## src/rtl/jtag_pkg.sv

```systemverilog
// Shared JTAG definitions: management DR command/status layout, op codes and
// the instruction code the TAP decoder uses to select the management DR.
package jtag_pkg;

    typedef enum logic [1:0] {
        OP_NOP     = 2'b00,
        OP_READ    = 2'b01,
        OP_WRITE   = 2'b10,
        OP_NOP_ALT = 2'b11
    } op_e;

    typedef enum logic [1:0] {
        IDLE,
        ISSUE,
        READ_WAIT
    } bridge_state_e;

    // Field offsets within the management DR (default 20-bit address, 32-bit data)
    localparam int unsigned OP_LSB    = 0;
    localparam int unsigned BS_LSB    = 2;
    localparam int unsigned ADDR_LSB  = 6;
    localparam int unsigned WDATA_LSB = 26;
    localparam int unsigned SR_WIDTH  = 58;

    localparam int unsigned ST_BUSY      = 0;
    localparam int unsigned ST_OVERFLOW  = 1;
    localparam int unsigned ST_TIMEOUT   = 2;
    localparam int unsigned ST_LAST_READ = 3;

    localparam logic [4:0] MGMT_DR_INSTR = 5'b01000;

    function automatic logic isBusOp(input logic [1:0] op);
        return (op == OP_READ) || (op == OP_WRITE);
    endfunction

endpackage

```

## src/rtl/jtag_management_bridge_if.sv

```systemverilog
// Management bus between the JTAG bridge (master) and the register fabric (slave).
interface jtag_management_bridge_if #(
    parameter int unsigned ADDR_WIDTH = 20,
    parameter int unsigned DATA_WIDTH = 32
);
    logic                  writeEnable;
    logic                  readEnable;
    logic [3:0]            byteSelect;
    logic [ADDR_WIDTH-1:0] address;
    logic [DATA_WIDTH-1:0] writeData;
    logic [DATA_WIDTH-1:0] readData;
    logic                  busy;

    modport master (
        output writeEnable, readEnable, byteSelect, address, writeData,
        input  readData, busy
    );

    modport slave (
        input  writeEnable, readEnable, byteSelect, address, writeData,
        output readData, busy
    );
endinterface

```

## src/rtl/jtag_shift_register.sv

```systemverilog
// Generic TAP data register: parallel load on capture, LSB-first serial shift.
module jtag_shift_register #(
    parameter int unsigned WIDTH = 8
) (
    input  logic             clk,
    input  logic             rst,
    input  logic             load,
    input  logic             shift,
    input  logic             serIn,
    input  logic [WIDTH-1:0] parIn,
    output logic [WIDTH-1:0] parOut,
    output logic             serOut
);
    logic [WIDTH-1:0] q;

    always_ff @(posedge clk) begin
        if (rst) begin
            q <= '0;
        end else if (load) begin
            q <= parIn;
        end else if (shift) begin
            q <= {serIn, q[WIDTH-1:1]};
        end
    end

    assign parOut = q;
    assign serOut = q[0];
endmodule

```

## src/rtl/jtag_management_bridge.sv

```systemverilog
// Management DR bridge: a scanned-in command runs one management-bus transaction
// in the clk domain; the result and sticky status come back on the next capture.
module jtag_management_bridge
    import jtag_pkg::*;
#(
    parameter int unsigned ADDR_WIDTH     = 20,
    parameter int unsigned DATA_WIDTH     = 32,
    parameter int unsigned TIMEOUT_CYCLES = 255
) (
    input  logic clk,
    input  logic rst,
    input  logic tap_select,
    input  logic tap_capture,
    input  logic tap_shift,
    input  logic tap_update,
    input  logic tap_reset,
    input  logic tap_tdi,
    output logic tap_tdo,
    output logic busy,
    jtag_management_bridge_if.master management
);
    localparam int unsigned WD_LSB = ADDR_LSB + ADDR_WIDTH;
    localparam int unsigned SRW    = WD_LSB + DATA_WIDTH;
    localparam int unsigned CW     = $clog2(TIMEOUT_CYCLES + 1);
    localparam logic [CW-1:0] CNT_LAST = CW'(TIMEOUT_CYCLES - 1);

    logic [SRW-1:0]        srQ;
    logic [SRW-1:0]        srCapture;
    logic [1:0]            srOp;
    logic                  doCapture;
    logic                  doShift;
    logic                  cmdValid;

    bridge_state_e         state;
    bridge_state_e         nextState;
    logic                  latchCmd;
    logic                  accept;
    logic                  abort;

    logic                  isRead;
    logic [ADDR_WIDTH-1:0] addrQ;
    logic [3:0]            bsQ;
    logic [DATA_WIDTH-1:0] wdQ;
    logic [DATA_WIDTH-1:0] rdQ;
    logic [CW-1:0]         stallCnt;
    logic                  overflow;
    logic                  timeoutFlag;
    logic                  lastWasRead;

    assign doCapture = tap_select & tap_capture;
    assign doShift   = tap_select & tap_shift & ~tap_capture;
    assign srOp      = srQ[OP_LSB +: 2];
    assign cmdValid  = tap_select & tap_update & isBusOp(srOp);

    always_comb begin
        srCapture                        = '0;
        srCapture[ST_BUSY]               = busy;
        srCapture[ST_OVERFLOW]           = overflow;
        srCapture[ST_TIMEOUT]            = timeoutFlag;
        srCapture[ST_LAST_READ]          = lastWasRead;
        srCapture[ADDR_LSB +: ADDR_WIDTH] = addrQ;
        srCapture[WD_LSB +: DATA_WIDTH]   = rdQ;
    end

    jtag_shift_register #(.WIDTH(SRW)) u_sr (
        .clk    (clk),
        .rst    (rst),
        .load   (doCapture),
        .shift  (doShift),
        .serIn  (tap_tdi),
        .parIn  (srCapture),
        .parOut (srQ),
        .serOut (tap_tdo)
    );

    always_ff @(posedge clk) begin
        if (rst) begin
            state <= IDLE;
        end else begin
            state <= nextState;
        end
    end

    always_comb begin
        nextState = state;
        latchCmd  = 1'b0;
        accept    = 1'b0;
        abort     = 1'b0;
        case (state)
            IDLE: begin
                if (cmdValid) begin
                    latchCmd  = 1'b1;
                    nextState = ISSUE;
                end
            end
            ISSUE: begin
                if (!management.busy) begin
                    accept    = 1'b1;
                    nextState = isRead ? READ_WAIT : IDLE;
                end else if (stallCnt == CNT_LAST) begin
                    abort     = 1'b1;
                    nextState = IDLE;
                end
            end
            READ_WAIT: nextState = IDLE;
            default:   nextState = IDLE;
        endcase
    end

    always_ff @(posedge clk) begin
        if (rst) begin
            isRead      <= 1'b0;
            addrQ       <= '0;
            bsQ         <= '1;
            wdQ         <= '0;
            rdQ         <= '0;
            stallCnt    <= '0;
            lastWasRead <= 1'b0;
            overflow    <= 1'b0;
            timeoutFlag <= 1'b0;
        end else begin
            if (latchCmd) begin
                isRead   <= (srOp == OP_READ);
                bsQ      <= srQ[BS_LSB +: 4];
                addrQ    <= srQ[ADDR_LSB +: ADDR_WIDTH];
                wdQ      <= srQ[WD_LSB +: DATA_WIDTH];
                stallCnt <= '0;
            end else if (state == ISSUE && management.busy) begin
                stallCnt <= stallCnt + CW'(1);
            end
            if (state == READ_WAIT) begin
                rdQ         <= management.readData;
                lastWasRead <= 1'b1;
            end else if (accept && !isRead) begin
                lastWasRead <= 1'b0;
            end
            // Clear-on-capture and tap_reset lose to a set in the same cycle
            overflow    <= (overflow & ~(doCapture | tap_reset)) | (cmdValid & (state != IDLE));
            timeoutFlag <= (timeoutFlag & ~(doCapture | tap_reset)) | abort;
        end
    end

    assign busy                   = (state != IDLE);
    assign management.writeEnable = (state == ISSUE) & ~isRead;
    assign management.readEnable  = (state == ISSUE) & isRead;
    assign management.byteSelect  = bsQ;
    assign management.address     = addrQ;
    assign management.writeData   = wdQ;
endmodule

```

## src/flat_wrapper.sv

```systemverilog
// flat-port wrapper written by rule: the top's interface ports become plain ports
module jtag_management_bridge_flat import jtag_pkg::*;
#(
    parameter int unsigned ADDR_WIDTH     = 20,
    parameter int unsigned DATA_WIDTH     = 32,
    parameter int unsigned TIMEOUT_CYCLES = 255
)
  (clk, rst, tap_select, tap_capture, tap_shift, tap_update, tap_reset, tap_tdi, tap_tdo, busy, management_writeEnable, management_readEnable, management_byteSelect, management_address, management_writeData, management_readData, management_busy);
  jtag_management_bridge_if #(.ADDR_WIDTH(ADDR_WIDTH), .DATA_WIDTH(DATA_WIDTH)) management_i ();
  input  logic clk;
  input  logic rst;
  input  logic tap_select;
  input  logic tap_capture;
  input  logic tap_shift;
  input  logic tap_update;
  input  logic tap_reset;
  input  logic tap_tdi;
  output logic tap_tdo;
  output logic busy;
  output wire logic [$bits(management_i.writeEnable)-1:0] management_writeEnable;
  output wire logic [$bits(management_i.readEnable)-1:0] management_readEnable;
  output wire logic [$bits(management_i.byteSelect)-1:0] management_byteSelect;
  output wire logic [$bits(management_i.address)-1:0] management_address;
  output wire logic [$bits(management_i.writeData)-1:0] management_writeData;
  input wire logic [$bits(management_i.readData)-1:0] management_readData;
  input wire logic [$bits(management_i.busy)-1:0] management_busy;
  assign management_writeEnable = management_i.writeEnable;
  assign management_readEnable = management_i.readEnable;
  assign management_byteSelect = management_i.byteSelect;
  assign management_address = management_i.address;
  assign management_writeData = management_i.writeData;
  assign management_i.readData = management_readData;
  assign management_i.busy = management_busy;
  jtag_management_bridge #(.ADDR_WIDTH(ADDR_WIDTH), .DATA_WIDTH(DATA_WIDTH), .TIMEOUT_CYCLES(TIMEOUT_CYCLES)) u_core (.clk(clk), .rst(rst), .tap_select(tap_select), .tap_capture(tap_capture), .tap_shift(tap_shift), .tap_update(tap_update), .tap_reset(tap_reset), .tap_tdi(tap_tdi), .tap_tdo(tap_tdo), .busy(busy), .management(management_i));
endmodule
```

## config.mk

```make
export PLATFORM = ihp-sg13g2
export DESIGN_NAME = jtag_management_bridge_flat
export DESIGN_NICKNAME = d
export VERILOG_FILES = /design/src/rtl/jtag_pkg.sv /design/src/rtl/jtag_management_bridge_if.sv /design/src/rtl/jtag_shift_register.sv /design/src/rtl/jtag_management_bridge.sv /design/src/flat_wrapper.sv
export SDC_FILE = /design/constraint.sdc
export NUM_CORES = 1
export LEC_CHECK = 0
export ABC_CLOCK_PERIOD_IN_PS = 1400
export BUFFER_PORTS_ARGS = -buffer_cell sg13g2_buf_2
export CORE_MARGIN = 22
export CORE_UTILIZATION = 57
export CTS_CLUSTER_DIAMETER = 80
export DETAILED_ROUTE_END_ITERATION = 16
export HOLD_SLACK_MARGIN = 0.02
export PLACE_DENSITY_LB_ADDON = 0.05
export SKIP_LAST_GASP = 1
export SYNTH_ARGS = -nofsm -noshare
export SYNTH_HDL_FRONTEND = slang
export SYNTH_SLANG_ARGS = --single-unit
```

## constraint.sdc

```tcl
create_clock -name clk -period 1.4 [get_ports clk]
set_input_delay 0.14 -clock clk [delete_from_list [all_inputs] [get_ports clk]]
set_output_delay 0.14 -clock clk [all_outputs]
set_load 0.1 [all_outputs]
```

**Word-level counts from Yosys, hierarchy flattened**

Index checks and enable logic that the tools add are counted.

- Input bits: 41
- Word-level logic and storage cells: 63
- Bits in registers: 160

- Reduce and logical (&&, ||, !) cells: 11
- Add/subtract/negate cells: 1
- Bitwise logic cells: 16
- Equality and inequality tests: 7
- Multiplexer cells: 16

Operators by type and width:

| operator | count |
|---|---|
| 58-bit two-way mux | 2 |
| 1-bit AND | 10 |
| 1-bit two-way mux | 9 |
| 8-bit by 1-bit adder with 8-bit output (second input constant) | 1 |
| 8-bit equality test (second input constant) | 1 |
| 2-bit two-way mux | 4 |
| 2-bit nonzero test | 3 |
| 2-bit by 1-bit equality test with 1-bit output (second input constant) | 2 |
| 2-bit equality test (second input constant) | 2 |
| 2-bit case mux with 2 select lines | 1 |
| 2-bit OR reduction | 2 |
| 3-bit by 2-bit != test with 1-bit output (second input constant) | 1 |
| 1-bit NOT | 3 |
| 1-bit bitwise OR | 3 |
| 1-bit logical AND | 2 |
| 2-bit logical NOT | 1 |
| 2-bit by 1-bit != test with 1-bit output (second input constant) | 1 |
| 2-bit AND reduction | 1 |
| 1-bit logical NOT | 1 |
| 1-bit logical OR | 1 |

**Logic depth before layout (Yosys ltp)**

Gate-level depths: netlist of run 1.

- Word-level depth: 6
- Mapped depth: 7
- Depth with buffers taken out: 4

**Modules after synthesis**

A second synthesis of run 1 with hierarchy kept.

- Cell total of the unflattened synthesis: 777
- Area, all modules: 14380.9 sq um

By module, submodules not included:

| module | seq. area each (sq um) | instances | cells each | area an instance (sq um) |
|---|---|---|---|---|
| jtag_management_bridge | 4996.9 | 1 | 458 | 8611.1 |
| jtag_shift_register | 2841.4 | 1 | 319 | 5769.8 |

**Least setup slack after synthesis of run 1**

No wires, ideal clock.

- Path kind: reg2reg
- Start point: register u_core.u_sr.q[0] (netlist: u_core.u_sr.parOut[0])
- End point: register u_core.bsQ[0] (netlist: u_core.management.byteSelect[0])
- Setup slack: 0.073 ns
- Cell stages (with the launch flop): 6
- Period minus slack after synthesis: 1.327 ns
- Arrival: 1.208 ns
- Setup time: 0.119 ns
- Path through: dfrbpq_1 -> xnor2_1 -> nor3_2 -> buf_8 -> mux2_1 -> or2_1

- Longest elaborated chain between the ends: 5
- Elaborated cells between the ends (all ways): 6
- Classes of those cells: eq/ne (2); mux (2); bitwise (1); reduce/logical (1)

Ends and longest elaborated chain:

| element | RTL line | text |
|---|---|---|
| start, declared | jtag_shift_register.sv:14 | `logic [WIDTH-1:0] q;` |
| start signal, assigned | jtag_shift_register.sv:20 | `q <= parIn;` |
| start signal, assigned | jtag_shift_register.sv:22 | `q <= {serIn, q[WIDTH-1:1]};` |
| 2-bit by 1-bit equality test with 1-bit output or 2-bit equality test (tied branches) | jtag_pkg.sv:33 | `return (op == OP_READ) \|\| (op == OP_WRITE);` |
| 1-bit logical OR (*) | jtag_pkg.sv:33 |  |
| 1-bit AND (*) | jtag_management_bridge.sv:53 | `assign cmdValid = tap_select & tap_update & isBusOp(srOp);` |
| 1-bit two-way mux (*) | jtag_management_bridge.sv:91 | `if (cmdValid) begin` |
| 1-bit two-way mux (*) | jtag_management_bridge.sv:89 | `case (state)` |
| end signal, assigned | jtag_management_bridge.sv:124 | `bsQ <= srQ[BS_LSB +: 4];` |
| end, declared | jtag_management_bridge.sv:42 | `logic [3:0] bsQ;` |

Mark *: on every way between the ends. The rest lies on a longest branch, timed or not.
A chain may end at the register's enable or synchronous reset.

**Worst setup path after layout of run 1**

- Start point: register u_core.state[0]
- End point: output port management_writeEnable

- Longest elaborated chain between the ends: 2

Ends and longest elaborated chain:

| element | RTL line | text |
|---|---|---|
| start, declared | jtag_management_bridge.sv:34 | `bridge_state_e state;` |
| start signal, assigned | jtag_management_bridge.sv:80 | `state <= nextState;` |
| 2-bit by 1-bit equality test with 1-bit output | jtag_management_bridge.sv:144 | `assign management.writeEnable = (state == ISSUE) & ~isRead;` |
| 1-bit AND | jtag_management_bridge.sv:144 |  |
| end, declared | flat_wrapper.sv:20 | `output wire logic [$bits(management_i.writeEnable)-1:0] management_writeEnable;` |

Every way passes these cells.

==> run summary, run 1 <==
Status: complete, but fails checks
Failing checks: max-fanout violations
Xor and xnor area share after synthesis: 0.972%
Area contributors post-synth: dfrbpq_1 58%, nand2_1 9.4%, a221oi_1 5.9%, a21oi_1 5.9%, o21ai_1 4.1%
Area growth from synthesis to layout: 31.9%
Die X: 198 um
Number of max-fanout violations in the final report: 1
Final setup vio count: 0
Via count: 6508
First-pass GRT wire length: 43700 um
Slowest-stage cell, CP: dfrbpq_1
Core Rows: 40
Share of layout cells above drive strength 1: 14.4%
Die area: 39000 um^2
Fmax: 799 MHz
Root Buffer: buf_8
Global route overflow: 0
Seq cells post-synth: 160
CP Cell Sequence: nor2b_2 -> nand2b_1 -> inv_1 -> buf_2
Nets: 1207
1st-iter DRT viols: 377
Worst-margin pin slew: 331 ps
Slew Limit Headroom: 86.8%
Share of the synthesized area in the top cell type: 58.3%
Area of the mapped netlist: 13400 um^2
Initial core utilization: 58.0%
Hold Crit Depth: 3
Dominant cell type by area after synthesis: dfrbpq_1
I/O pins: 101
Routed len/inst: 23.5 um
RSZ-0062 raised after global routing: false
CTS Sinks: 160
Fin. max-slew vios: 0
Critical Path AT: 1110 ps
CP endpoint kind: output port
Syn. warnings: 1
Final Total Pwr: 0.0119 W
Clock buffer count from CTS: 49
Drt pass-1 iters: 5
CP Data Required Time: 1260 ps
Die Ht: 198 um
Worst vdd ir: 7490 uV
Register area share after synthesis: 58.3%
Antenna cells: 0
CP Launch Type: flop
Kind of critical path: flop to output port
Tap Count: 0
CTS H-tree lvls: 5
R2R cell count: 6
TritonCTS clock tree: built
Later-pin clock latency in the skew report: 370 ps
DRC viols: 0
RD Place Congestion: 0.538
Clock Skew: 5.09 ps
Main combinational cell family by area after synthesis: compound AO/OA/AOI/OAI gates
Initial antenna violation count: 0
Cell depth of the worst setup path: 4
Pin count of the biggest net entering global routing: 17
Max_cap viols: 0
Vias/cell: 5.59
Compound-Gate Fraction of Synth Area: 16.3%
Antenna Nets Post-Route: 0
Clk pin slew, worst setup/hold paths: 30 ps
Critical path's top delay family: simple AND/OR/NAND/NOR gates
GRT Util Overall: 9.60%
Vias in the first global route: 6731
I/O Buffers: 100
HPWL Detailed: 20100 um
Final hold violations: 0
Syn Area/Cell: 17.1 um^2
Crit path max fanout: 6
CP bufs+invs: 2
Mux cell area share after synthesis: 0.540%
Core footprint: 23200 um^2
Final period util: 89.4%
Post-synth top flop: dfrbpq_1
Final wirelength: 27400 um
Maximum buffer depth of the clock tree: 3
Post-Route Setup TNS: 0 ps
Simple-gate share of the synthesized area: 16.1%
Synth cell types: 27
Post-layout min period: 1250 ps
Cells after Synth: 787
LEAKAGE: 450 nW
Hold Crit Class: input pin to flop
CP peak stage delay: 230 ps
Power density cells: 670 nW/um^2
## routing by layer
| metal | up-vias | wire length (um) | global-route usage (%) |
|---|---|---|---|
| Metal2 | 2923 | 15500 | 26.1 |
| Metal3 | 169 | 10900 | 13.6 |
| Metal1 | 3416 | - | - |
| Metal5 | - | 0 | 0 |
| Metal4 | 0 | 945 | 0.172 |
## state kept, by name (all words and copies together) (netlist names), 2 cells and up
signal / count
u_core.u_sr.parOut: 58
u_core.stallCnt: 8
u_core.rdQ: 32
u_core.management.address: 20
u_core.management.writeData: 32
u_core.state: 2
u_core.management.byteSelect: 4
## final timing paths
check / start / to / slack (ps)
max: u_core.state[0] / management_writeEnable / 150
min: tap_tdi / u_core.u_sr.parOut[57] / 40
max reg2reg: u_core.state[1] / u_core.management.writeData[8] / 160
min reg2reg: u_core.u_sr.parOut[15] / u_core.management.address[9] / 290
## timing repair
item,in CTS,in global routing
hold endpoints to repair,34,0
hold buffers,34,0
resized for setup,0,1
setup buffers,0,0
endpoints found under the setup margin,0,1
## Yosys cell counts, types with 2 or more instances
| cell | number |
|---|---|
| a22oi_1 | 5 |
| nor2b_1 | 3 |
| nor4_1 | 2 |
| dfrbpq_1 | 160 |
| nand2_1 | 174 |
| buf_2 | 10 |
| nor3_1 | 4 |
| xor2_1 | 2 |
| xnor2_1 | 7 |
| nand3_1 | 56 |
| or2_1 | 5 |
| buf_8 | 7 |
| mux2_1 | 4 |
| a221oi_1 | 55 |
| buf_4 | 7 |
| inv_1 | 59 |
| nand2b_1 | 5 |
| o21ai_1 | 60 |
| nand3b_1 | 3 |
| buf_1 | 48 |
| and2_1 | 3 |
| a21oi_1 | 87 |
| nor2_1 | 17 |
## cells in the final DEF, fill, tap and decap left out, drive strengths merged, types with 4 or more instances in the layout
cell | Yosys | layout
nor3 | 5 | 5
o21ai | 60 | 60
nand3 | 56 | 56
dfrbpq | 160 | 160
buf | 72 | 256
mux2 | 4 | 4
tiehi | 1 | 160
inv | 60 | 60
nand2 | 174 | 174
a221oi | 55 | 55
a22oi | 5 | 5
nand2b | 5 | 5
a21oi | 87 | 87
nor2 | 17 | 17
or2 | 5 | 5
xnor2 | 7 | 7
dlygate4sd3 | 0 | 34
## power breakdown
part | internal [W] | total (W) | switching [W]
sequential | 0.00633 | 0.00638 | 0.0000445
combinational | 0.000217 | 0.000617 | 0.000400
clock | 0.00338 | 0.00487 | 0.00149
## metrics by stage
step / cell area, um^2 / setup WS (ps) / hold slack, ps / util, % / std cells
finish: 17700 / 149 / 44.0 / 76.6 / 1164
global placement: 15700 / 272 / 278 / 67.6 / 1081
floorplan: 14600 / 73.0 / 246 / - / 946
CTS: 17700 / 88.0 / 21.9 / 76.5 / 1164
detailed placement: 15700 / 182 / 283 / 67.6 / 1081
global route: 17700 / 48.6 / 33.5 / 76.6 / 1164
## kinds of logic after synthesis
kind of cell / Yosys count
compound gates: 207
xor+xnor: 9
buf+inv: 132
flops: 160
mux: 4
other cells: 1
simple gates: 274
## worst reg2reg max path, stage by stage (launching register included)
cell and delay [ps]:
dfrbpq_1 240, or2_1 170, or3_1 210, buf_2 180, buf_2 150, nand2_1 80, a21oi_1 90
## layout make-up
cell class	instances	area, um^2
multi-input combinational	494	4560
fill	1014	5430
sequential	160	7840
tie	160	1160
clock buffer	49	1500
inverter	60	332
timing repair buffer	241	2330
No activity file was read; power rests on OpenSTA's default activity.
==> inputs of run 2 (changes only) <==
--- a/config.mk
+++ b/config.mk
@@ -7,6 +7,7 @@
 export LEC_CHECK = 0
 export ABC_CLOCK_PERIOD_IN_PS = 1400
 export BUFFER_PORTS_ARGS = -buffer_cell sg13g2_buf_2
+export CORE_ASPECT_RATIO = 0.75
 export CORE_MARGIN = 22
 export CORE_UTILIZATION = 57
 export CTS_CLUSTER_DIAMETER = 80
==> run 2 against run 1 <==
Effect of this change: flip-flop and latch count is the same; hold slack gained 6.1 ps; sequential power is essentially flat; highest routed layer is now Metal5; largest cell class unchanged; non-clock buffer count grew 8; count of clock-buffer cells in the layout is the same; the flow still finishes with violations (max-fanout violations).
==> run summary, run 2 (synthesis results as in run 1) <==
Status: complete, but fails checks
Failing checks: max-fanout violations
Clock buffer count from CTS: 49
Routed len/inst: 23.7 um
Metal2 wire length: 15400 um
CTS H-tree lvls: 5
Initial antenna violation count: 0
Number of max-fanout violations in the final report: 1
CP peak stage delay: 220 ps
CP Data Required Time: 1640 ps
Worst-margin pin slew: 280 ps
Drt pass-1 iters: 5
GRT Util Overall: 9.68%
Area of the multi-input gates: 4560 um^2
Final hold violations: 0
Root Buffer: buf_8
Placed inst area: 15700 um^2
Kind of critical path: flop to flop
Clock Skew: 7.02 ps
Nets: 1215
Worst vdd ir: 13500 uV
HPWL Detailed: 20500 um
Fmax: 762 MHz
Die Ht: 177 um
Slew Limit Headroom: 88.8%
DP Worst Slack: 19.6 ps
I/O Buffers: 100
1st-iter DRT viols: 360
Antenna cells: 0
Maximum buffer depth of the clock tree: 3
Core footprint: 22800 um^2
Commonest non-fill, non-tap cell in the layout: nand2_1
Pin count of the biggest net entering global routing: 17
Vias/cell: 5.72
Share of layout cells above drive strength 1: 14.3%
Final Cell Area: 17800 um^2
Tap Count: 0
Die X: 221 um
Register area: 7840 um^2
Most frequent CP cell: buf_2
TritonCTS clock tree: built
Most frequent cells in the layout: 174 x nand2_1, 160 x dfrbpq_1, 160 x tiehi
Initial core utilization: 59.0%
Later-pin clock latency in the skew report: 370 ps
CTS Sinks: 160
CP endpoint kind: flop
Slowest-stage cell, CP: dfrbpq_1
Setup bufs post-CTS: 0
Core Rows: 34
CP bufs+invs: 4
CP Launch Type: flop
Final worst slack: 88.4 ps
First-pass GRT wire length: 44500 um
Global route overflow: 0
I/O pins: 101
CP Cell Sequence: or2_1 -> nor3_2 -> buf_4 -> buf_8 -> buf_2 -> buf_2 -> nand2_1 -> a21oi_1
DRC viols: 0
Area growth from synthesis to layout: 32.4%
Antenna Nets Post-Route: 0
Number of flip-flops under the largest register name: 58
Die area: 39200 um^2
Critical Path AT: 1550 ps
Final period util: 93.7%
Via count: 6702
RD Place Congestion: 0.504
Final wirelength: 27800 um
Metal3 wire length: 11600 um
Clk pin slew, worst setup/hold paths: 30 ps
Fill count: 942
Vias in the first global route: 6766
Post-layout min period: 1310 ps
Critical path's top delay family: buffers and inverters
Power density cells: 669 nW/um^2
Crit path max fanout: 8
Layout Utilization: 78.1%
Max_cap viols: 0
Fin. max-slew vios: 0
LEAKAGE: 431 nW
Final setup vio count: 0
Hold Crit Class: input pin to flop
Metal4 wire len: 738 um
RSZ-0062 raised after global routing: true
[run 2: layer usage]
metal   global-route usage (%)  up-vias  share of wire, %
Metal5                       0        -             0.083
Metal4                       0        4               2.7
Metal3                    14.3      165                42
Metal2                    25.7     3101                56
Metal1                       -     3432                 -
[run 2: layout make-up]
cell class / instances / share of cell area, %
tie: 160 / 6.53
clock buffer: 49 / 8.46
timing repair buffer: 249 / 13.4
sequential: 160 / 44.1
inverter: 60 / 1.87
multi-input combinational: 494 / 25.6
[run 2: worst min-delay path: stages]
cell and delay (ps):
buf_2 60, o21ai_1 110, a221oi_1 70
[run 2: where the power goes]
group | switching [W] | internal, W
Combinational | 0.000406 | 0.000221
Sequential | 0.0000458 | 0.00633
Clock | 0.00151 | 0.00338
[run 2: through the flow]
step / cells / setup TNS (ps) / power, W / hold WS (ps)
2_1_floorplan: 946 / 0 / 0.00680 / 246
3_3_place_gp: 1088 / 0 / 0.00695 / 276
3_5_place_dp: 1089 / 0 / 0.00697 / 286
4_1_cts: 1172 / 0 / 0.0119 / 30.9
5_1_grt: 1172 / -13.3 / 0.0122 / 45.6
6_report: 1172 / 0 / 0.0119 / 50.1
[run 2: timing repair]
| action | CTS | global route |
|---|---|---|
| gates resized for setup | 0 | 6 |
| hold endpoints to repair | 34 | 0 |
| hold buffers | 34 | 0 |
| setup endpoints to repair | 0 | 13 |
[run 2: worst paths after layout]
check	startpoint	endpoint	slack (ps)	cells after the start
worst max-delay path	u_core.state[1]	u_core.management.address[18]	90	8
worst min-delay path	tap_tdi	u_core.u_sr.parOut[57]	50	3
worst min register to register	u_core.u_sr.parOut[13]	u_core.management.address[7]	290	2
worst max register to register	u_core.state[1]	u_core.management.address[18]	90	8
